<file path="config.mk">
export PLATFORM = asap7
export DESIGN_NAME = float_add_arbiter
export DESIGN_NICKNAME = d
export VERILOG_FILES = /design/src/rtl/float_add_arbiter.sv
export SDC_FILE = /design/constraint.sdc
export NUM_CORES = 1
export LEC_CHECK = 0
export ABC_AREA = 1
export BUFFER_PORTS_ARGS = -buffer_cell BUFx2_ASAP7_75t_R
export CAP_MARGIN = 20
export CORE_ASPECT_RATIO = 1.1
export CORE_UTILIZATION = 35
export CORNER = BC
export CTS_BUF_LIST = BUFx4_ASAP7_75t_R BUFx8_ASAP7_75t_R
export DETAILED_ROUTE_END_ITERATION = 10
export SETUP_SLACK_MARGIN = 30.0
export SLEW_MARGIN = 20
export SYNTH_ARGS = -nofsm -noshare
export SYNTH_HDL_FRONTEND = slang
export SYNTH_SLANG_ARGS = --single-unit
</file>
<file path="constraint.sdc">
# times in ps, capacitances in fF
create_clock -name clk -period 290 [get_ports clk]
set_input_delay 43.5 -clock clk [delete_from_list [all_inputs] [get_ports clk]]
set_output_delay 43.5 -clock clk [all_outputs]
set_load 10 [all_outputs]
</file>
<file path="src/rtl/float_add_arbiter.sv">
`default_nettype none
// ----------------------------------------------------------------------------
// float_add_arbiter : round-robin sharing of one pipelined FloatAdder, with drain
// Revision 1.0
// ----------------------------------------------------------------------------
module float_add_arbiter #(
   parameter int EXPONENT_WIDTH = 8,
   parameter int MANTISSA_WIDTH = 23,
   parameter int NUM_REQ        = 4,
   parameter int ADDER_LATENCY  = 3
) (
   input  logic                                         clk,
   input  logic                                         rst,
   input  logic [NUM_REQ-1:0]                           req_valid,
   output logic [NUM_REQ-1:0]                           req_ready,
   input  logic [NUM_REQ*(EXPONENT_WIDTH+MANTISSA_WIDTH+1)-1:0] req_a,
   input  logic [NUM_REQ*(EXPONENT_WIDTH+MANTISSA_WIDTH+1)-1:0] req_b,
   output logic [EXPONENT_WIDTH+MANTISSA_WIDTH:0]       add_a,
   output logic [EXPONENT_WIDTH+MANTISSA_WIDTH:0]       add_b,
   input  logic [EXPONENT_WIDTH+MANTISSA_WIDTH:0]       add_sum,
   output logic [NUM_REQ-1:0]                           resp_valid,
   output logic [EXPONENT_WIDTH+MANTISSA_WIDTH:0]       resp_sum,
   input  logic                                         flush_req,
   output logic                                         flush_done,
   output logic                                         busy
);
   localparam int W  = EXPONENT_WIDTH + MANTISSA_WIDTH + 1;
   localparam int IW = $clog2(NUM_REQ);
   localparam int CW = $clog2(ADDER_LATENCY + 1);

   typedef enum logic [0:0] {
      RUN   = 1'b0,
      DRAIN = 1'b1
   } state_t;

   state_t           state, state_nxt;
   logic [CW-1:0]    cnt, cnt_nxt;
   logic [IW-1:0]    ptr;
   logic [IW-1:0]    grant_idx;
   logic [IW-1:0]    cand_idx;
   logic             grant_any;
   int               cand;
   logic [W-1:0]     a_arr [NUM_REQ];
   logic [W-1:0]     b_arr [NUM_REQ];
   logic [ADDER_LATENCY-1:0] tag_vld;
   logic [IW-1:0]    tag_idx [ADDER_LATENCY];

   for (genvar i = 0; i < NUM_REQ; i++) begin : g_unpack
      assign a_arr[i] = req_a[i*W +: W];
      assign b_arr[i] = req_b[i*W +: W];
   end

   // Scan from the highest offset down so the requester closest to ptr wins.
   always_comb begin
      grant_any = 1'b0;
      grant_idx = '0;
      cand      = 0;
      cand_idx  = '0;
      if (state == RUN && !flush_req && !rst) begin
         for (int k = NUM_REQ - 1; k >= 0; k--) begin
            cand     = (int'(ptr) + k) % NUM_REQ;
            cand_idx = IW'(cand);
            if (req_valid[cand_idx]) begin
               grant_any = 1'b1;
               grant_idx = cand_idx;
            end
         end
      end
      req_ready = grant_any ? (NUM_REQ'(1) << grant_idx) : '0;
   end

   always_comb begin
      state_nxt  = state;
      cnt_nxt    = cnt;
      flush_done = 1'b0;
      case (state)
         RUN: begin
            if (flush_req) begin
               state_nxt = DRAIN;
               cnt_nxt   = CW'(ADDER_LATENCY);
            end
         end
         DRAIN: begin
            if (cnt == '0) begin
               flush_done = 1'b1;
               state_nxt  = RUN;
            end else begin
               cnt_nxt = cnt - 1'b1;
            end
         end
         default: state_nxt = RUN;
      endcase
   end

   always_ff @(posedge clk) begin
      if (rst) begin
         state      <= RUN;
         cnt        <= '0;
         ptr        <= '0;
         add_a      <= '0;
         add_b      <= '0;
         tag_vld    <= '0;
         resp_valid <= '0;
      end else begin
         state <= state_nxt;
         cnt   <= cnt_nxt;
         if (grant_any) begin
            ptr   <= (grant_idx == IW'(NUM_REQ - 1)) ? '0 : grant_idx + 1'b1;
            add_a <= a_arr[grant_idx];
            add_b <= b_arr[grant_idx];
         end
         for (int s = ADDER_LATENCY - 1; s > 0; s--) begin
            tag_vld[s] <= tag_vld[s-1];
         end
         tag_vld[0] <= grant_any;
         // Final stage lines the strobe up with the adder's result cycle.
         resp_valid <= tag_vld[ADDER_LATENCY-1] ? (NUM_REQ'(1) << tag_idx[ADDER_LATENCY-1]) : '0;
      end
   end

   always_ff @(posedge clk) begin
      for (int s = ADDER_LATENCY - 1; s > 0; s--) begin
         tag_idx[s] <= tag_idx[s-1];
      end
      tag_idx[0] <= grant_idx;
   end

   assign resp_sum = (|resp_valid) ? add_sum : '0;
   assign busy     = |tag_vld;

endmodule
`default_nettype wire
</file>
==> metrics, run 1 <==
Avg WL per Cell 2.30 µm; drt first pass iters 3; Worst-path clk slew 23 ps; Gate Count Post-Synth 909; Bufs and invs on worst path 3; Cell Int Power 0.925 mW; vias in the first global route 9214; slowest CP cell DFFHQNx1; Die Height 19.5 µm; DIE AREA 350 µm²; hold_sp req_a[91]; die width 17.9 µm; worst reg2reg path startpoint ptr[0]; r2r worst-path depth 16; CTS root buffer BUFx4; critical path class reg -> out; CTS tree done; min Tclk post-route 303 ps; top_reg_cell synth DFFHQNx1; Global Route Usage Sum 0.109; Flop pwr share 0.316; first-pass GRT wire length 4.83 mm; skew final 2.90 ps; hold crit path type in -> reg; CP Launch Type flip-flop; #FFs+latches synth 82; CTS Sinks 82; FF-to-FF setup slack 6 ps; RSZ-0062 raised after global routing true; Layout Nets 1602; Slew HR 0.0242; Final WS setup -13.5 ps; Post-synth top cells INVx1, OAI21x1, AOI21x1; vias 9392; top cells by area, synth DFFHQNx1, OAI21x1, AOI21x1; Period Utilization, post-route 1.05; clock latency on the worst-skew pair 49 ps; final hold vios 0; Post-Layout Inst Area 138 µm²; initial core utilization 0.356; post-synthesis cell type count 25; Power Dens Cells 11600 mW/mm²; drt drc 0; H-tree depth 3; CP endpoint kind output port; post-synth net total 1204; largest net degree at the start of global routing 85; DP Area 127 µm²; maximum vdd ir drop 3550 µV; Arrival @ worst endpoint 260 ps; final setup TNS -46.3 ps; cell row count 64; Clk pwr share 0.179; Total Power Consumption 1.60 mW; synthesized area per cell 0.108 µm²; WHS 6.65 ps; n_diodes 0; Required @ worst endpoint 247 ps; Net Sw Power 0.676 mW; Comb pwr share 0.505; failing checks setup timing; sw frac 0.422; status finished, violations left; f_max 3300 MHz; Async S/R FF share, synth 0; area added between synthesis and finish 41.5%; register area share after synthesis 0.245; CP delay by family, top compound AO/OA/AOI/OAI gates; post-synth top area share 0.245; most frequent cell after synthesis INVx1; Mapped Area 97.8 µm²; worst path cell trace BUFx6f -> XNOR2x2 -> OAI21x1 -> NAND2x1 -> OAI21x1 -> OAI21x1 -> AOI21x1 -> BUFx6f -> AND2x2 -> BUFx6f; Worst Setup SP ptr[0]; critical path capture point req_ready[1]; RR Endpoint add_a[9]; vias per cell 6.52; synth warn 2; crit-path max FO 5; share of cells above drive strength 1 0.451; Worst path max stage delay 44 ps; Max Slew Vio Count 0; Max Cap Viol 0; final setup violation count 4; Routed Antenna Nets 0; initial DRC count 146; Synth area leader DFFHQNx1; I/O pins 401; dpl hpwl 2.29 mm; Crit. path cell count 10; Leakage 86.5 nW; fin util 0.504; Buffers on Ports 400; Worst Max-Slew Pin Slew 312 ps; Num CTS Buffers 9; maximum clock path buffer count 2; WL final 3.31 mm; final RePlAce weighted congestion 0.565; cts hold-fix bufs 0; Overflow after GRT 0; Core ar. 274 µm²
[through the flow]
step | cells | worst slack, ps
5_1_grt | 1440 | -24.5
2_1_floorplan | 909 | 30.2
3_5_place_dp | 1382 | 12.0
6_report | 1440 | -13.5
3_3_place_gp | 1382 | 14.0
4_1_cts | 1428 | -16.2
[power groups by stage]
stage	clock network (mW)	logic [mW]	registers, mW
2_1_floorplan	0	0.528	0.519
3_3_place_gp	0	0.709	0.521
3_5_place_dp	0	0.710	0.522
4_1_cts	0.290	0.776	0.506
5_1_grt	0.303	0.836	0.508
6_report	0.287	0.808	0.506
[cell usage in the layout, fill, tap and decap left out, drive strengths merged, types with 4 or more instances in the layout]
master / count
DFFHQN: 82
AND3: 67
AOI21: 104
AND2: 38
INV: 144
AND4: 4
AO21: 66
NAND2: 75
NOR2: 80
BUF: 472
OAI21: 117
OA21: 51
[flip-flops by register name, indices dropped and copies added, names as in the netlist]
name and cells:
add_b 32, resp_valid 4, ptr 2, cnt 2
tag_idx 6, tag_vld 3, add_a 32, state 1
[worst min path at each step]
stage	endpoint	slack [ps]	depth (start not counted)
after floorplan	tag_idx[0][2]	28	1
after CTS	add_a[27]	5	3
after global placement	tag_idx[0][2]	28	1
after detailed placement	tag_idx[0][2]	28	1
after global routing	add_a[29]	4	3
final	add_a[27]	7	3
[layout make-up]
type	instances	area (µm²)
timing repair buffer	462	39.9
sequential	82	23.9
clock inverter	6	0.991
clock buffer	10	1.09
multi-input combinational	612	62.5
inverter	140	6.27
tap	128	3.73
fill	1557	136
[kinds of logic (layout without fill, tap and decap cells)]
logic type      after synthesis  in the layout  synth area share
compound gates              341            341             0.381
simple gates                269            269             0.246
buf+inv                     215            618             0.126
flops                        82             82             0.245
xor+xnor                      2              2           0.00328
[routing by layer]
| metal | track usage | up-vias | routed length (µm) |
|---|---|---|---|
| M7 | 0 | - | 1 |
| M6 | 0 | 2 | 0 |
| M5 | 0.0680 | 4 | 323 |
| M4 | 0.0439 | 250 | 394 |
| M3 | 0.201 | 660 | 1450 |
| M2 | 0.226 | 4740 | 1150 |
| M1 | - | 3736 | - |
[worst min-delay path, stage by stage]
cell and delay [ps]:
BUFx2 11, AOI21x1 8, AOI21x1 7
[repair_timing]
item                                    4_1_cts  5_1_grt
gates cloned                                 12        8
setup buffers                                18        4
pin swaps                                    43       39
endpoints found under the setup margin       69       69
gates resized for setup                      84       22
Power figures use the tool's default switching activity.
==> run 2: changes to the inputs <==
--- a/config.mk
+++ b/config.mk
@@ -5,7 +5,6 @@
 export SDC_FILE = /design/constraint.sdc
 export NUM_CORES = 1
 export LEC_CHECK = 0
-export ABC_AREA = 1
 export BUFFER_PORTS_ARGS = -buffer_cell BUFx2_ASAP7_75t_R
 export CAP_MARGIN = 20
 export CORE_ASPECT_RATIO = 1.1
@@ -13,6 +12,7 @@
 export CORNER = BC
 export CTS_BUF_LIST = BUFx4_ASAP7_75t_R BUFx8_ASAP7_75t_R
 export DETAILED_ROUTE_END_ITERATION = 10
+export PLACE_DENSITY = 0.69
 export SETUP_SLACK_MARGIN = 30.0
 export SLEW_MARGIN = 20
 export SYNTH_ARGS = -nofsm -noshare
==> metrics, run 2 <==
status completed; CP endpoint kind output port; vias per cell 7.12 (+9.1%); min Tclk post-route 265 ps (-38.1 ps); Fillers 1159 (-26%); Gate Count Post-Synth 619 (-32%); worst reg2reg path startpoint ptr[1]; clock latency on the worst-skew pair 47 ps (-2 ps); Slew HR 0.363 (+0.339); Worst-path clk slew 19 ps (-4 ps); n_diodes 0 (unchanged); Synth area leader DFFHQNx1; maximum clock path buffer count 2 (unchanged); slowest CP cell DFFHQNx1; #FFs+latches synth 82 (unchanged); Worst path max stage delay 47 ps (+2 ps); top_reg_cell synth DFFHQNx1; WL final 2.72 mm (-18%); Max Cap Viol 0 (unchanged); final setup violation count 0 (-4); CTS tree done; register area share after synthesis 0.323 (+0.0780); commonest non-fill, non-tap cells in the layout BUFx2, AO21x1, INVx1; hold crit path type in -> reg; dpl hpwl 2.09 mm (-8.8%); H-tree depth 3 (unchanged); drt first pass iters 4 (+1); Bufs and invs on worst path 3 (unchanged); area added between synthesis and finish 43.6%; Regs by FF count add_a x32, add_b x32, tag_idx x6; vias in the first global route 7369 (-20%); RSZ-0062 raised after global routing true; fin cells 1108 (-23%); final RePlAce weighted congestion 0.579 (+2.5%); Core ar. 209 µm² (-24%); Power Dens Cells 12800 mW/mm² (+11%); die width 15.9 µm (-11%); Num CTS Buffers 9 (unchanged); CTS root buffer BUFx4; share of cells above drive strength 1 0.555 (+0.104); Sequential cell area 23.9 µm² (unchanged); Layout Nets 1287 (-20%); Period Utilization, post-route 0.915 (-0.131); maximum vdd ir drop 2960 µV (-17%); commonest non-fill, non-tap cell in the layout BUFx2; cell row count 56 (-13%); Max Slew Vio Count 0 (unchanged); Async S/R FF share, synth 0 (unchanged); Avg WL per Cell 2.45 µm (+6.8%); initial core utilization 0.355 (-0.00175); Worst Setup SP ptr[1]; Arrival @ worst endpoint 222 ps (-38 ps); top cells by area, synth DFFHQNx1, AO21x1, AO32x1; Inst Count DP 1084 (-22%); CP Launch Type flip-flop; Leakage 59.7 nW (-31%); DIE AREA 274 µm² (-22%); vias 7884 (-16%); post-synth top area share 0.323 (+0.0780); Routed Antenna Nets 0 (unchanged); most frequent cell after synthesis AO21x1; initial DRC count 239 (+64%); DP Area 104 µm² (-19%); Required @ worst endpoint 247 ps (about the same); crit-path max FO 4 (-1); Post-Layout Inst Area 106 µm² (-23%); synthesized area per cell 0.120 µm² (+11%); first-pass GRT wire length 3.93 mm (-19%); Global Route Usage Sum 0.115 (+0.00543); Worst Max-Slew Pin Slew 204 ps (-108 ps); CP delay by family, top simple AND/OR/NAND/NOR gates; Buffers on Ports 400 (unchanged); I/O pins 401 (unchanged); post-synth net total 914 (-24%); Overflow after GRT 0 (unchanged); f_max 3770 MHz (+14%); CTS Sinks 82 (unchanged); Post-synth top cells AO21x1, INVx1, DFFHQNx1; post-synthesis cell type count 26 (+4.0%); worst path cell trace BUFx3 -> AND2x4 -> AO21x2 -> AOI22x1 -> AND2x2 -> OR3x1 -> INVx1 -> BUFx6f; Mapped Area 74.1 µm² (-24%); final hold vios 0 (unchanged); hold_sp flush_req; final setup TNS 0 ps (+46.3 ps); skew final 2.31 ps (-0.586 ps); area taken by multi-input logic gates 40.9 µm² (-35%); largest net degree at the start of global routing 66 (-22%); critical path class reg -> out; synth warn 2 (unchanged); cts hold-fix bufs 0 (unchanged); Die Height 17.3 µm (-12%); drt drc 0 (unchanged)
[run 2: report_power, final]
part | total [mW] | leakage (nW) | switching, mW | internal, mW
Sequential | 0.501 | 13.1 | 0.0153 | 0.486
Clock | 0.252 | 1.08 | 0.153 | 0.0984
Combinational | 0.615 | 45.5 | 0.356 | 0.259
Total | 1.37 | 59.7 | 0.524 | 0.843
[run 2: through the flow]
stage | setup WS, ps | hold slack [ps] | util | total power [mW]
after floorplan | 49.6 | 28.2 | - | 0.955
after global placement | 38.9 | 28.4 | 0.495 | 1.12
after detailed placement | 36.4 | 28.4 | 0.495 | 1.12
after CTS | 24.2 | 6.89 | 0.507 | 1.37
after global routing | 16.7 | 6.39 | 0.509 | 1.41
final | 24.7 | 8.70 | 0.509 | 1.37
[run 2: cells by family (layout without fill, tap and decap cells)]
family | count (synthesis) | count (layout) | share of synthesized area
buffers and inverters | 169 | 546 | 0.131
flip-flops | 82 | 82 | 0.323
AO/OA/AOI/OAI | 310 | 310 | 0.477
AND/OR/NAND/NOR | 58 | 58 | 0.0700
[run 2: final timing paths]
check / slack, ps / endpoint / cells after the start
worst max register to register: 36 / add_a[28] / 9
worst min-delay path: 9 / cnt[1] / 3
worst min register to register: 27 / tag_idx[0][3] / 1
worst max-delay path: 25 / req_ready[0] / 8
[run 2: per-layer routing]
layer	wire length, µm	global-route usage	vias up
M1	-	-	3026
M2	875	0.240	3848
M3	1080	0.196	783
M4	509	0.0698	227
M5	253	0.0665	0
M6	0	0	0
M7	0	0	-
[run 2: repair_timing]
action | 4_1_cts | 5_1_grt
setup endpoints to repair | 25 | 41
resized for setup | 16 | 6
cloned | 0 | 0
pin swaps | 4 | 0
setup buffers | 7 | 2
[run 2: area by class of cell]
type	count	share of cell area
inverter	103	0.0426
sequential	82	0.225
tap	112	0.0307
timing repair buffer	428	0.305
clock inverter	5	0.00342
clock buffer	10	0.0103
multi-input combinational	368	0.384
[run 2: tightest hold or removal path: cells and delay by family]
| family | cells | cell delay [ps] |
|---|---|---|
| buf+inv | 1 | 11 |
| simple gates | 1 | 8 |
| compound gates | 1 | 7 |
==> run 3: changes to the inputs <==
--- a/config.mk
+++ b/config.mk
@@ -5,6 +5,7 @@
 export SDC_FILE = /design/constraint.sdc
 export NUM_CORES = 1
 export LEC_CHECK = 0
+export ABC_AREA = 1
 export BUFFER_PORTS_ARGS = -buffer_cell BUFx2_ASAP7_75t_R
 export CAP_MARGIN = 20
 export CORE_ASPECT_RATIO = 1.1
@@ -12,7 +13,7 @@
 export CORNER = BC
 export CTS_BUF_LIST = BUFx4_ASAP7_75t_R BUFx8_ASAP7_75t_R
 export DETAILED_ROUTE_END_ITERATION = 10
-export PLACE_DENSITY = 0.69
+export REMOVE_ABC_BUFFERS = 1
 export SETUP_SLACK_MARGIN = 30.0
 export SLEW_MARGIN = 20
 export SYNTH_ARGS = -nofsm -noshare
==> metrics, run 3 (synthesized netlist as in run 1, its figures left out) <==
cell row count 64 (+14%); dpl hpwl 2.34 mm (+12%); critical path capture point req_ready[1]; Core ar. 274 µm² (+31%); worst path cell trace BUFx6f -> XNOR2x2 -> OAI21x1 -> NAND2x1 -> OAI21x1 -> OAI21x1 -> AOI21x1 -> BUFx6f -> AND2x4 -> BUFx12f; slowest CP cell DFFHQNx1; Fillers 1615 (+39%); Worst Setup SP ptr[0]; DP Area 128 µm² (+24%); hold crit path type in -> reg; final setup violation count 4 (+4); r2r worst-path depth 15 (+6); RR Endpoint add_b[13]; status finished, violations left; vias per cell 6.49 (-8.8%); Global Route Usage Sum 0.107 (-0.00752); final RePlAce weighted congestion 0.569 (-1.6%); Worst Max-Slew Pin Slew 147 ps (-57.3 ps); Final WS setup -10.3 ps (-35.0 ps); Regs by FF count add_a x32, add_b x32, tag_idx x6; Post-Layout Inst Area 138 µm² (+30%); Total Power Consumption 1.58 mW (+16%); Sequential cell area 23.9 µm² (unchanged); failing checks setup timing; maximum clock path buffer count 2 (unchanged); CTS Sinks 82 (unchanged); maximum vdd ir drop 3280 µV (+11%); CP endpoint kind output port; Num CTS Buffers 9 (unchanged); crit-path max FO 5 (+1); Worst-path clk slew 22 ps (+4 ps); Avg WL per Cell 2.25 µm (-8.3%); Bufs and invs on worst path 3 (unchanged); min Tclk post-route 300 ps (+35.0 ps); drt first pass iters 4 (unchanged); share of cells above drive strength 1 0.442 (-0.113); die width 17.9 µm (+13%); Max Cap Viol 0 (unchanged); WL final 3.26 mm (+20%); area added between synthesis and finish 41.3%; vias in the first global route 9095 (+23%); clock latency on the worst-skew pair 48 ps (about the same); cts hold-fix bufs 0 (unchanged); RSZ-0062 raised after global routing true; vias 9385 (+19%); n_diodes 0 (unchanged); f_max 3330 MHz (-12%); Crit. path cell count 10 (+2); H-tree depth 3 (unchanged); FF-to-FF setup slack 12 ps (-24 ps); initial DRC count 102 (-57%); area taken by multi-input logic gates 61.7 µm² (+51%); CTS root buffer BUFx4; DIE AREA 350 µm² (+28%); skew final 2.64 ps (+0.334 ps); worst reg2reg path startpoint ptr[0]; CTS tree done; CP Launch Type flip-flop; Worst path max stage delay 44 ps (-3 ps); commonest non-fill, non-tap cell in the layout BUFx2; Routed Antenna Nets 0 (unchanged); Required @ worst endpoint 247 ps (about the same); Power Dens Cells 11400 mW/mm² (-11%); final hold vios 0 (unchanged); first-pass GRT wire length 4.75 mm (+21%); drt drc 0 (unchanged); Leakage 86.6 nW (+45%); largest net degree at the start of global routing 69 (+4.5%); Buffers on Ports 400 (unchanged); critical path class reg -> out; Die Height 19.5 µm (+13%); Arrival @ worst endpoint 257 ps (+35 ps); Period Utilization, post-route 1.04 (+0.121); commonest non-fill, non-tap cells in the layout BUFx2, INVx1, OAI21x1; CP delay by family, top compound AO/OA/AOI/OAI gates; I/O pins 401 (unchanged); Overflow after GRT 0 (unchanged); most used cell along the critical path OAI21x1; Layout Nets 1610 (+25%); initial core utilization 0.356 (+0.00175); Slew HR 0.542 (+0.179); Max Slew Vio Count 0 (unchanged)
-- run 3: worst min-delay path by stage --
stage	startpoint	slack, ps	end	cells after the start
floorplan	tag_idx[0][0]	28	tag_idx[0][2]	1
detailed placement	tag_idx[0][1]	28	tag_idx[0][3]	1
finish	req_a[88]	7	add_a[24]	3
CTS	req_a[90]	5	add_a[26]	3
global route	req_a[75]	4	add_a[11]	3
global placement	tag_idx[0][0]	28	tag_idx[0][2]	1
-- run 3: power breakdown --
group / internal (mW) / switching [mW]
logic: 0.354 / 0.478
clock network: 0.0842 / 0.158
registers: 0.482 / 0.0243
-- run 3: worst register-to-register path, stage by stage (launching register included) --
cell and delay [ps]:
DFFHQNx1 44, BUFx6f 18, XNOR2x2 29, OAI21x1 10
NAND2x1 12, OAI21x1 15, OAI21x1 12, AOI21x1 18
BUFx6f 19, BUFx3 18, BUFx12f 17, BUFx12f 17
NAND2x1 10, AOI21x1 10, NOR2x1 12, AOI21x1 9
-- run 3: cell type report --
type / count / share of cell area
Clock inverter: 5 / 0.00285
Clock buffer: 9 / 0.00665
Timing Repair Buffer: 470 / 0.298
Inverter: 140 / 0.0452
Multi-Input combinational cell: 612 / 0.447
Sequential cell: 82 / 0.173
Tap cell: 128 / 0.0270
-- run 3: timing repair --
action,CTS,global route
pin swaps,17,31
setup endpoints to repair,67,69
gates resized for setup,54,35
setup buffers,17,6
gates cloned,6,13
-- run 3: routing by layer --
metal  wire (µm)  track usage  vias up  share of wire
M2          1140        0.228     4739           0.35
M7             0            0        -              0
M3          1330        0.183      687           0.41
M1             -            -     3750              -
M5           306       0.0651        2          0.094
M6             0            0        0              0
M4           484       0.0564      207           0.15
-- run 3: through the flow --
stage / TNS [ps] / hold slack, ps / utilization / setup slack (ps) / cells
6_report: -37.3 / 7.03 / 0.504 / -10.3 / 1446
4_1_cts: -48.8 / 5.24 / 0.489 / -13.4 / 1427
3_3_place_gp: 0 / 28.2 / 0.467 / 15.9 / 1390
3_5_place_dp: 0 / 28.4 / 0.467 / 12.6 / 1390
5_1_grt: -79.1 / 4.05 / 0.504 / -21.0 / 1446
2_1_floorplan: -48795 / 28.2 / - / -736 / 834
